$ cat src/rtl/alu_entry_sequencer.sv
// Front-panel sequencer: latches operand A, operand B and opcode from the switches on successive
// button presses, launches the ALU, waits for its result, and holds it for display.
// Optional long-press abort is enabled by defining ALU_SEQ_LONGPRESS_EN.
module alu_entry_sequencer #(
   parameter int unsigned WIDTH       = 4,
   parameter int unsigned OPW         = 3,
   parameter int unsigned TIMEOUT     = 16,
   parameter int unsigned LONG_CYCLES = 1000
) (
   input  logic             clk,
   input  logic             rst,
   input  logic             btn,
   input  logic [WIDTH-1:0] sw,
   input  logic             alu_valid,
   input  logic [WIDTH:0]   alu_result,
   output logic [WIDTH-1:0] op_a,
   output logic [WIDTH-1:0] op_b,
   output logic [OPW-1:0]   opcode,
   output logic             alu_start,
   output logic [WIDTH:0]   result_q,
   output logic             result_valid,
   output logic             err,
   output logic [2:0]       state_o
);

   localparam int unsigned TMO   = (TIMEOUT < 1) ? 1 : TIMEOUT;
   localparam int unsigned CNT_W = (TMO > 1) ? $clog2(TMO) : 1;

   typedef enum logic [2:0] {
      LOAD_A  = 3'd0,
      LOAD_B  = 3'd1,
      LOAD_OP = 3'd2,
      EXEC    = 3'd3,
      WAIT    = 3'd4,
      SHOW    = 3'd5
   } state_t;

   state_t           state_q, state_nx;
   logic             btn_d, armed, press, abort;
   logic [CNT_W-1:0] cnt_q, cnt_nx;
   logic [WIDTH-1:0] op_a_nx, op_b_nx;
   logic [OPW-1:0]   opcode_nx;
   logic             start_nx, valid_nx, err_nx;
   logic [WIDTH:0]   result_nx;

   // armed stays low until btn is seen low, so a button held through reset is not a press
   assign press = btn & ~btn_d & armed;

`ifdef ALU_SEQ_LONGPRESS_EN
   localparam int unsigned HOLD_W = $clog2(LONG_CYCLES + 1);

   logic [HOLD_W-1:0] hold_q;

   // Saturating hold counter; saturation makes the abort fire once per hold
   always_ff @(posedge clk) begin
      if (!rst) begin
         hold_q <= '0;
      end else if (!btn) begin
         hold_q <= '0;
      end else if (hold_q != HOLD_W'(LONG_CYCLES)) begin
         hold_q <= hold_q + HOLD_W'(1);
      end
   end

   assign abort = btn && (hold_q == HOLD_W'(LONG_CYCLES - 1)) && (state_q != WAIT);
`else
   localparam int unsigned unused_long_cycles = LONG_CYCLES;

   assign abort = 1'b0;
`endif

   // State and datapath registers
   always_ff @(posedge clk) begin
      if (!rst) begin
         state_q      <= LOAD_A;
         btn_d        <= 1'b0;
         armed        <= 1'b0;
         cnt_q        <= '0;
         op_a         <= '0;
         op_b         <= '0;
         opcode       <= '0;
         alu_start    <= 1'b0;
         result_q     <= '0;
         result_valid <= 1'b0;
         err          <= 1'b0;
      end else begin
         state_q      <= state_nx;
         btn_d        <= btn;
         armed        <= armed | ~btn;
         cnt_q        <= cnt_nx;
         op_a         <= op_a_nx;
         op_b         <= op_b_nx;
         opcode       <= opcode_nx;
         alu_start    <= start_nx;
         result_q     <= result_nx;
         result_valid <= valid_nx;
         err          <= err_nx;
      end
   end

   // Next-state and next-register values
   always_comb begin
      state_nx  = state_q;
      cnt_nx    = cnt_q;
      op_a_nx   = op_a;
      op_b_nx   = op_b;
      opcode_nx = opcode;
      start_nx  = 1'b0;
      result_nx = result_q;
      valid_nx  = result_valid;
      err_nx    = err;

      case (state_q)
         LOAD_A: begin
            if (press) begin
               op_a_nx  = sw;
               state_nx = LOAD_B;
            end
         end
         LOAD_B: begin
            if (press) begin
               op_b_nx  = sw;
               state_nx = LOAD_OP;
            end
         end
         LOAD_OP: begin
            if (press) begin
               opcode_nx = sw[OPW-1:0];
               start_nx  = 1'b1;
               state_nx  = EXEC;
            end
         end
         EXEC: begin
            cnt_nx   = '0;
            state_nx = WAIT;
         end
         WAIT: begin
            cnt_nx = cnt_q + CNT_W'(1);
            // A valid on the expiry cycle takes priority over the timeout
            if (alu_valid) begin
               result_nx = alu_result;
               valid_nx  = 1'b1;
               err_nx    = 1'b0;
               state_nx  = SHOW;
            end else if (cnt_q == CNT_W'(TMO - 1)) begin
               result_nx = '0;
               valid_nx  = 1'b0;
               err_nx    = 1'b1;
               state_nx  = SHOW;
            end
         end
         SHOW: begin
            if (press) begin
               valid_nx = 1'b0;
               err_nx   = 1'b0;
               state_nx = LOAD_A;
            end
         end
         default: state_nx = LOAD_A;
      endcase

      if (abort) begin
         state_nx  = LOAD_A;
         op_a_nx   = '0;
         op_b_nx   = '0;
         opcode_nx = '0;
         start_nx  = 1'b0;
         result_nx = '0;
         valid_nx  = 1'b0;
         err_nx    = 1'b0;
      end
   end

   assign state_o = state_q;

endmodule

$ cat config.mk
export PLATFORM = asap7
export DESIGN_NAME = alu_entry_sequencer
export DESIGN_NICKNAME = d
export VERILOG_FILES = /design/src/rtl/alu_entry_sequencer.sv
export SDC_FILE = /design/constraint.sdc
export NUM_CORES = 1
export LEC_CHECK = 0
export BUFFER_PORTS_ARGS = -buffer_cell BUFx2_ASAP7_75t_R
export CAP_MARGIN = 0
export CORE_MARGIN = 1
export CORE_UTILIZATION = 57
export CORNER = BC
export CTS_CLUSTER_SIZE = 14
export DETAILED_ROUTE_END_ITERATION = 8
export PLACE_DENSITY = 0.85
export SYNTH_ARGS = -nofsm -noshare
export SYNTH_HDL_FRONTEND = slang
export SYNTH_SLANG_ARGS = --single-unit
$ cat constraint.sdc
# times in ps, capacitances in fF
create_clock -name clk -period 375 [get_ports clk]
set_input_delay 37.5 -clock clk [delete_from_list [all_inputs] [get_ports clk]]
set_output_delay 37.5 -clock clk [all_outputs]
set_load 10 [all_outputs]
==> summary by stage, run 1 <==
Clocking
TritonCTS built the clock tree. The clock sink count is 28. The buffer depth of the longest clock path is 2. The cell sitting at the root of the clock tree is a BUFx2_ASAP7_75t_R. The source-to-sink clock delay at the later pin of the worst-skew pair is roughly 37 ps. In this run, post-CTS repair resized a total of 0 instances.

Hold repair after CTS inserted 0 buffers. Clock-pin slew was measured on the worst setup and hold paths at about 32 ps. Once the clock tree was built, the setup fixing pass inserted 0 buffers.

CTS built an H-tree with a depth of 1. The CTS buffer count is 3.

Placement
Before CTS, the worst setup slack after placement is 196 ps. After detailed placement, the design holds a cell count of just over 200. Buffers placed on the I/O ports in this run total 34.

Detailed placement finished with a half-perimeter wire length of 240 um. The weighted congestion reported at the end of routability-driven placement is about 0.47.

STA
Counting I/O delays and the setup requirement, the final critical path takes ~190 ps. The total count of hold-check failures in the final report came to 0. The slew at the pin closest to its max-slew limit is between 70 and 80 ps.

Setup violations remaining at the end of the flow were counted as 0. The total negative slack for setup checks is 0 ps. The worst pin sits at a relative slew slack of 76.9%. The worst-case setup margin in the final layout is around 190 ps.

On the final layout, the worst hold slack is between 7 and 8 ps. Setup repair after global routing left no endpoint under its margin. Derived from the worst setup path, the maximum achievable clock frequency is 5320 MHz. Between clock sinks in the finished design, the worst skew comes to around 3.2 ps. The share of the cycle needed by the critical path after routing is 50.1%. The number of slew-limit violations in the final report was 0.

Synth
The simple-gate share of the synthesized area is a little over a fifth. The synthesized net count is approximately 150. The adder and majority gate portion of the synthesized area is 0%. The share of synthesized area in the top cell type comes to between 40% and 50%.

After synthesis, the largest family of logic cells by area is compound AO/OA/AOI/OAI gates. Summing the areas of all compound-gate instances in the mapped netlist gives between 20 and 25% of the synthesized area. The flip-flop and latch count after synthesis is 28. The combined area of all synthesized cells is ~18 um^2. The warning count from the yosys run is 1.

The xor and xnor fraction of the mapped netlist area is 0%. The fraction of the yosys area taken by sequential cells is between 40% and 50%. In the post-synthesis netlist, the biggest area contributors are DFFHQNx1_ASAP7_75t_R (45%), OA211x2_ASAP7_75t_R (9.7%), NAND2x1_ASAP7_75t_R (6.8%), INVx1_ASAP7_75t_R (6.0%), AO32x1_ASAP7_75t_R (5.8%).

The netlist uses 24 different library cells. The cell count after synthesis is 139. The biggest area contributor in the post-synthesis netlist is DFFHQNx1_ASAP7_75t_R.

Averaged over all synthesized cells, the footprint is between 0.1 and 0.15 um^2.

Floorplan
The floorplan step defined a die boundary enclosing ~58 um^2. The site row count is 20. The area inside the core boundary is around 30 um^2. Measured along the x axis, the die boundary spans between 7 and 8 um.

The die height is about 7.6 um. The number of ports placed on the die boundary is 35. The initial utilization of the core area, before any placement, comes to about three fifths.

Drt
In this run the top signal layer used is M5. The wire length after detailed routing is between 300 and 400 um. The first TritonRoute pass finished after 4 iterations. After detailed routing, the average wire length per cell comes to approximately 1.5 um.

The number of vias per cell after detailed routing is just over 6. The detailed router put a total of around 110 um of wire on M2. For this block, the initial DRC count from the detailed router was 28. In this run the remaining antenna-violating nets after routing total 0. The routed layout has ~1300 vias. The detailed-route DRC error count is 0. Wire segments on M4 add up to between 20 and 25 um in the final route. The routed design uses ~150 um of M3 wire.

Critical path
In this run the register-to-register setup slack is about 190 ps. The endpoint of the lowest-slack register-to-register path is op_b[3]. The most critical setup path has its startpoint at state_o[1]. The biggest cell delay along the critical path is 69 ps. The number of cells on the worst reg-to-reg path is 4. The startpoint of the most critical register-to-register path is state_o[1]. The critical path goes through INVx6, BUFx2.

The kind of cell adding the most delay to the critical path is flip-flops. The maximum fanout count along the critical path is 9. STA classifies the critical path endpoint as a primary output.

The critical path is of the flip-flop to primary output type. The arrival time of the worst setup path is 150 ps. The count of buffer and inverter cells on the critical path is 2.

The required time of the worst setup path is between 300 and 400 ps. The worst setup path is launched from a flip-flop. The critical path runs through a total of 2 cells. In this run the worst setup path terminates at state_o[1]. The highest-delay cell along the critical path is DFFHQNx1_ASAP7_75t_R.

Min path
The cell depth of the worst min-delay path is 2. The worst hold path class is input pin to flip-flop.

GRT
The first global-routing pass estimated roughly 530 um of wire. The via count of the first global-routing pass was 1256. The combined global-route utilization of all metal layers is under 10%. The pin count of the biggest net entering global routing is 27. The residual overflow from global routing is 0.

Finish
The most frequent standard cell in the layout excluding fill and tap cells is BUFx2_ASAP7_75t_R. The net count of the finished layout is around 180. The post-route netlist has a little over two fifths of its cells at a drive strength greater than 1. The number of cells in the finished layout apart from fillers is 208. The number of diodes is 0. The library cells used most frequently in the layout, excluding fill and tap cells, are BUFx2_ASAP7_75t_R (37), DFFHQNx1_ASAP7_75t_R (28), INVx1_ASAP7_75t_R (25).

Fill cells in the final layout number 160. The layout overhead on the synthesized area is 16.7%.

Power and ir drop
For this design the ratio of total power to cell area is between 9000 and 10000 nW/um^2. VDD sags by at most about 4.0 mV. In this run the static leakage power is 13.0 nW. The overall power consumption is between 150 and 200 uW.

Run
Across the run, the number of max-cap violations was 0.

Status
The flow ran to the end, and the final reports show no timing, DRC or antenna violations.
-- synthesized netlist by cell type --
master / n
DFFHQNx1_ASAP7_75t_R: 28
OAI21x1_ASAP7_75t_R: 2
NAND2x2_ASAP7_75t_R: 1
BUFx2_ASAP7_75t_R: 3
BUFx6f_ASAP7_75t_R: 3
AO21x1_ASAP7_75t_R: 3
OR3x2_ASAP7_75t_R: 3
OR3x1_ASAP7_75t_R: 2
OR5x1_ASAP7_75t_R: 2
AOI21x1_ASAP7_75t_R: 2
NAND2x1_ASAP7_75t_R: 14
NOR2x1_ASAP7_75t_R: 2
AND2x2_ASAP7_75t_R: 9
AO32x1_ASAP7_75t_R: 9
AO211x2_ASAP7_75t_R: 1
AND3x1_ASAP7_75t_R: 5
INVx6_ASAP7_75t_R: 1
BUFx3_ASAP7_75t_R: 2
INVx1_ASAP7_75t_R: 25
OA21x2_ASAP7_75t_R: 2
OR4x1_ASAP7_75t_R: 3
INVx3_ASAP7_75t_R: 1
OA211x2_ASAP7_75t_R: 15
INVx4_ASAP7_75t_R: 1
-- cells by family (layout without fill, tap and decap cells) --
logic type / count (synthesis) / after routing
flops: 28 / 28
compound gates: 34 / 34
simple gates: 41 / 41
buf+inv: 36 / 65
-- cell type report --
cell class	instances	area (um^2)	share of cell area, %
multi-input combinational	75	7.76	36.7
inverter	28	1.37	6.48
tap	40	1.17	5.51
timing repair buffer	34	2.48	11.7
clock buffer	3	0.219	1.03
sequential	28	8.16	38.6
-- registers in the layout (all words and copies together), names as in the netlist --
name,cells
alu_start,1
armed,1
btn_d,1
cnt_q,4
err,1
op_a,4
op_b,4
opcode,3
result_q,5
result_valid,1
state_o,3
-- worst register-to-register path, stage delays in order (launching register included) --
cell                  delay [ps]
DFFHQNx1_ASAP7_75t_R          71
INVx6_ASAP7_75t_R             12
OR5x1_ASAP7_75t_R             54
NAND2x1_ASAP7_75t_R           16
OA211x2_ASAP7_75t_R           21
-- per-stage QoR --
step	area, um^2	util, %
final	21.2	70.4
after global routing	21.2	70.4
after CTS	21.2	70.4
after detailed placement	20.9	69.7
after global placement	20.9	69.7
after floorplan	18.1	-
-- routing by layer --
layer	vias to the layer above	track usage, %
M2	647	14.6
M3	76	13.3
M6	0	0
M7	-	0
M5	0	3.54
M4	30	2.12
M1	529	-
-- power breakdown --
group	leakage [nW]	switching (mW)	internal, mW
clock network	0.130	0.0318	0.0111
logic	8.27	0.0211	0.0131
registers	4.60	0.00429	0.117
-- how the worst min path moves through the flow --
stage | startpoint | end
final | btn | armed
after global routing | btn | armed
after CTS | btn | armed
after detailed placement | btn | armed
after global placement | btn | armed
after floorplan | btn | armed
Power figures use the tool's default switching activity.
==> run 2: changes to the inputs <==
CORE_UTILIZATION = 53   (was 57)
PLACE_DENSITY = 0.8   (was 0.85)
clock period = 190 ps   (was 375 ps; I/O delays follow)
==> run 2 against run 1 <==
Final cell count up 5.3%; worst setup slack worse by 170 ps; sequential share of layout area down 1.4 points; clock power up 130%; hold slack worse by 1.9 ps; via count up 4.8%; non-clock buffer count up 8; power up 110%; clock-buffer cell count up 1; largest cell class unchanged.
==> summary by stage, run 2 (same netlist as run 1, synthesis figures left out) <==
GRT
The via count of the first global-routing pass came to 1346. The global-route wire length before repair is ~540 um. The combined global-route utilization of all metal layers is 7.04%. The pin count of the biggest net entering global routing is 27. The residual overflow from global routing is 0.

Critical path
The number of buffers and inverters on the critical path is 1. The highest-delay cell along the critical path is DFFHQNx1_ASAP7_75t_R. The worst setup path is captured at a flip-flop. Walking the worst path, the cells encountered are INVx4, OR5x1, NAND2x1, OA211x2. The maximum fanout count along the critical path is 9. STA classifies the critical path startpoint as a flip-flop. The class of the most critical setup path is flip-flop to flip-flop. The required time of the worst setup path is between 200 and 250 ps. STA puts the critical path data arrival time at just over 200 ps.

Broken down by cell family, the worst path's largest delay share belongs to simple AND/OR/NAND/NOR gates. On the worst path, the slowest cell contributes a delay of slightly below 60 ps.

Clocking
The clock-pin slew reported for the worst setup and hold paths after clock tree synthesis is between 30 and 40 ps. The clock root buffer is BUFx2_ASAP7_75t_R. CTS built an H-tree with a depth of 1. At the later pin of the worst-skew pair, clock insertion delay measures 38 ps. The clock sink count is 28. The post-cts gate resize count is 0. TritonCTS built the clock tree.

The number of setup buffers added after CTS is 0. No sink is reached through more buffers than the 2 on the longest clock path. The cts-stage hold buffer count is 3.

The number of clock buffers added by TritonCTS is 3.

Finish
Ranked by flip-flop count, first place goes to result_q. The flip-flop count of the largest register after layout is 5. The net count of the finished layout is 191.

0 antenna diodes ended up in the layout. The finished cells cover roughly 22 um^2. The final cell utilization of the core is between 60% and 70%. In the layout the commonest cells are BUFx2_ASAP7_75t_R (43), DFFHQNx1_ASAP7_75t_R (28), INVx1_ASAP7_75t_R (25). The share of final-layout standard cells stronger than drive strength 1 is 45.2%. The number of cells in the finished layout apart from fillers is between 200 and 250. Compared with the post-synthesis result, the final layout area differs by 21.1%.

The library cell used most frequently in the layout, excluding fill and tap cells, is BUFx2_ASAP7_75t_R.

Placement
The instance area at placement is approximately 21 um^2. The detailed-placement wirelength estimate is 248 um. The count of port buffers added during placement is 34.

The worst setup slack after placement is approximately 17 ps. Routability-driven placement finished with a final weighted congestion of 0.465. The placed instance count is approximately 210.

Power and ir drop
The switching power of the nets is 116 uW. Of the total power, combinational logic draws ~18%. The overall power consumption is 410 uW.

In this run the static leakage power is 13.6 nW. The register share of total power is between 50 and 60%. The total internal power is about 290 uW. The highest ir drop seen on vdd is 10.9 mV.

The total power density per cell area is 18700 nW/um^2. Of the total power, the clock network draws 24.2%. The proportion of total power due to net switching is between 20 and 30%.

STA
The total setup violations reported at the end of the flow is 0. The slew at the pin closest to its max-slew limit is 58.7 ps. The clock skew is approximately 3.8 ps. Setup repair after global routing left no endpoint under its margin. The relative slew slack is around 82%.

The worst path needs around 170 ps of the cycle, external delays included. The share of the cycle needed by the critical path after routing is between 90 and 100%. The worst-case setup margin in the final layout is around 15 ps.

The total negative slack for setup checks is 0 ps. The maximum operating frequency is 5720 MHz. The post-route worst hold slack is approximately 5.6 ps. The number of slew-limit violations in the final report is 0. The total count of hold-check failures in the final report was 0.

Floorplan
The number of ports placed on the die boundary is 35. The core region is about 33 um^2. After floorplanning, the core was divided into 21 placement rows. The die outline width is about 7.8 um. The initial core utilization is about 55%. The die covers 61.6 um^2. The die height is approximately 7.8 um.

Drt
After detailed routing, the average wire length per cell comes to 1.47 um. The via count of the routed design is approximately 1300. For this run, the detailed router's first-pass iteration total came to 4. The number of vias per cell after detailed routing is between 6 and 7. For this block, the routed nets add up to approximately 320 um of wire.

The detailed-route DRC error count is 0. After the first detailed-routing iteration, the DRC count stood at 41. In this run the remaining antenna-violating nets after routing total 0.

Run
The number of violations of the max-capacitance limit is 0.

Min path
The worst hold path class is input pin to flip-flop.

Status
The flow ran to the end, and the final reports show no timing, DRC or antenna violations.
==> run 2: cell count changes in the layout (fill, tap and decap cells not counted), sizes merged <==
cell	delta
BUF	+9
==> run 2: power by group through the flow <==
stage	Combinational, mW	Clock [mW]	Sequential, mW
2_1_floorplan	0.0583	0	0.244
3_3_place_gp	0.0691	0	0.247
3_5_place_dp	0.0698	0	0.247
4_1_cts	0.0714	0.101	0.238
5_1_grt	0.0756	0.107	0.239
6_report	0.0726	0.0992	0.238
==> run 2: final timing paths <==
kind                               startpoint          end  slack (ps)  cells after the start
worst max-delay path               state_o[2]      op_b[3]          15                      4
worst max register to register     state_o[2]      op_b[3]          15                      4
worst min register to register       cnt_q[3]     cnt_q[3]          54                      1
worst min-delay path            alu_result[2]  result_q[2]           6                      3
==> run 2: per-layer routing <==
layer / track usage, % / vias up / wire length, um
M2: 14.8 / 679 / 117
M6: 0 / 0 / 0
M3: 14.0 / 87 / 156
M5: 3.67 / 0 / 22
M1: - / 546 / -
M7: 0 / - / 0
M4: 2.08 / 31 / 25
==> run 2: final cells by class <==
type,count,area [um^2]
Clock buffer,4,0.335
Fill cell,173,10.8
Inverter,28,1.37
Multi-Input combinational cell,75,7.76
Sequential cell,28,8.16
Tap cell,42,1.22
Timing Repair Buffer,42,3.09
==> run 2: worst register-to-register path, stage delays in order (launching register included) <==
cell	delay [ps]
DFFHQNx1_ASAP7_75t_R	60
INVx4_ASAP7_75t_R	14
OR5x1_ASAP7_75t_R	58
NAND2x1_ASAP7_75t_R	15
OA211x2_ASAP7_75t_R	21
==> run 3: changes to the inputs <==
HOLD_SLACK_MARGIN = 6.0   (was not set)
==> run 3 against run 2 <==
Worst setup slack improved by 0.58 ps; core utilization increased by 1.1 points; final cell count grew 2.3%; die area is the same; critical path type unchanged; critical path depth unchanged; sequential share of layout area is 0.61 points lower; fmax rose by 0.34%; power increased by 0.44%.
==> summary by stage, run 3 (same netlist as run 1, synthesis figures left out) <==
Status
The run finished with clean final reports.

Finish
The layout overhead on the synthesized area is 23.1%. More flip-flops sit in one register than any other, and that register is result_q. Of the cells placed in the final design, the portion with a size suffix greater than 1 is about 47%. The number of antenna diodes in the final layout is 0.

At the end of the flow, the number of nets in the layout was between 150 and 200. The most frequent standard cell in the layout excluding fill and tap cells is BUFx2_ASAP7_75t_R. The register with the most flip-flops in the layout has 5 of them. The library cells used most frequently in the layout, excluding fill and tap cells, are BUFx2_ASAP7_75t_R (48), DFFHQNx1_ASAP7_75t_R (28), INVx1_ASAP7_75t_R (25).

STA
For the pin with the worst max-slew slack, the measured transition is 60.1 ps. The clock skew is around 3.6 ps. The relative slew slack is between 80% and 90%. Setup repair after global routing left no endpoint under its margin. The final critical-path required period is approximately 170 ps. Summed over all failing endpoints, the final setup total negative slack is 0 ps. The share of the cycle needed by the critical path after routing is slightly above 90%.

The number of slew-limit violations in the final report is 0. The total setup violations reported at the end of the flow is 0. The total count of hold-check failures in the final report was 0. The maximum operating frequency is 5740 MHz.

GRT
Across every metal layer, demand over resource in global routing totals 7.13%. The global-route wire length before repair is 552 um. The pin count of the biggest net entering global routing is 27. The via count of the first global-routing pass is around 1400. Summed over all layers, the global routing overflow is 0.

Floorplan
From bottom edge to top edge, the die measures slightly below 8 um. The initial utilization of the core area, before any placement, comes to ~55%. In this run the count of I/O pins placed on the die edge is 35.

The die covers approximately 62 um^2. From left edge to right edge, the die measures between 7 and 8 um. The floorplan has 21 rows.

The area inside the core boundary is ~33 um^2.

Placement
The weighted congestion reported at the end of routability-driven placement is between 0.4 and 0.5. Once detailed placement completed, the half-perimeter wirelength came to 248 um. The count of port buffers added during placement is 34.

Clocking
The later pin in the worst-skew pair is clocked with a latency of between 30 and 40 ps. Post-CTS timing repair inserted 0 buffers for setup. Counting along the longest clock path gives a buffer depth of 2.

After clock tree synthesis, the clock-pin slew on the worst setup and hold paths is 32 ps. The level count of the clock H-tree is 1. Counting every sink on the clock net gives 28. The CTS tree is done. The CTS buffer count is 3. CTS placed an instance of BUFx2_ASAP7_75t_R at the clock tree root.

Drt
The count of routing violations after the opening detailed-route iteration is 19. The M4 routed wirelength is between 20 and 30 um. The number of vias per cell after detailed routing is between 5 and 6. The first detailed-routing pass took 2 iterations. The via count of the routed design is around 1300. For this run, design rule violations remaining after detail routing come to 0. The wire length per cell after detailed routing is ~1.4 um.

Detailed routing placed a total of 150 um of wire on M3. Once detail routing completed, the nets flagged for antenna violations numbered 0. The wire length after detailed routing is ~320 um. The M2 routed wirelength after detailed routing is 118 um.

Min path
The path class of the tightest hold or removal check is input pin to flip-flop.

Power and ir drop
Dividing total power by cell area gives a power density of around 18000 nW/um^2. The completed layout was analyzed and its total power is between 400 and 500 uW. The total leakage power is around 14 nW.

IR analysis of the VDD net gives a maximum drop of 11.0 mV.

Critical path
In this run the worst path has a maximum fanout of 9. The worst setup path is captured at a flip-flop. The arrival time of the worst setup path is around 200 ps. The critical path is of the flip-flop to flip-flop type. The required time of the worst setup path is around 220 ps. The critical path launch point type is a flip-flop.

Run
Across the run, the number of max-cap violations was 0.
==> run 3: layer usage <==
| metal | vias to the layer above | GRT usage (%) | part of all wire (%) |
|---|---|---|---|
| M2 | 670 | 15.0 | 37 |
| M6 | 0 | 0 | 0 |
| M4 | 31 | 2.08 | 8.1 |
| M5 | 0 | 3.82 | 7.8 |
| M3 | 83 | 14.1 | 47 |
| M1 | 556 | - | - |
| M7 | - | 0 | 0 |
==> run 3: what timing repair did <==
action | 4_1_cts | 5_1_grt
hold endpoints to repair | 17 | 1
resized for setup | 0 | 0
hold buffers | 10 | 1
==> run 3: where the power goes <==
| part | internal, mW | switching, mW |
|---|---|---|
| Combinational | 0.0304 | 0.0444 |
| Clock | 0.0344 | 0.0644 |
| Sequential | 0.231 | 0.00743 |
| Total | 0.296 | 0.116 |
==> run 3: per-stage QoR <==
stage | setup slack (ps) | util [%] | instances | hold WS (ps) | area [um^2]
after floorplan | 22.2 | - | 139 | 15.2 | 18.1
after CTS | 16.8 | 67.9 | 223 | 6.02 | 22.2
final | 15.9 | 68.1 | 224 | 7.21 | 22.3
after global placement | 19.7 | 64.6 | 209 | 30.8 | 21.2
after detailed placement | 16.5 | 64.6 | 209 | 31.3 | 21.2
after global routing | 10.5 | 68.1 | 224 | 6.41 | 22.3
==> run 3: final cells by class <==
cell class | count | area (um^2)
clock buffer | 4 | 0.335
fill | 169 | 10.5
inverter | 28 | 1.37
multi-input combinational | 75 | 7.76
sequential | 28 | 8.16
tap | 42 | 1.22
timing repair buffer | 47 | 3.46
==> run 3: worst max-delay path, cell delays in order, from the launching register on <==
cell	delay, ps
DFFHQNx1_ASAP7_75t_R	60
INVx4_ASAP7_75t_R	14
OR5x1_ASAP7_75t_R	57
NAND2x1_ASAP7_75t_R	14
OA211x2_ASAP7_75t_R	21
==> run 3: worst paths after layout <==
path,startpoint,to,slack [ps],cells after the start
setup / recovery,state_o[2],op_b[0],16,4
hold reg to reg,cnt_q[3],cnt_q[3],54,1
setup reg to reg,state_o[2],op_b[0],16,4
hold / removal,btn,btn_d,7,3
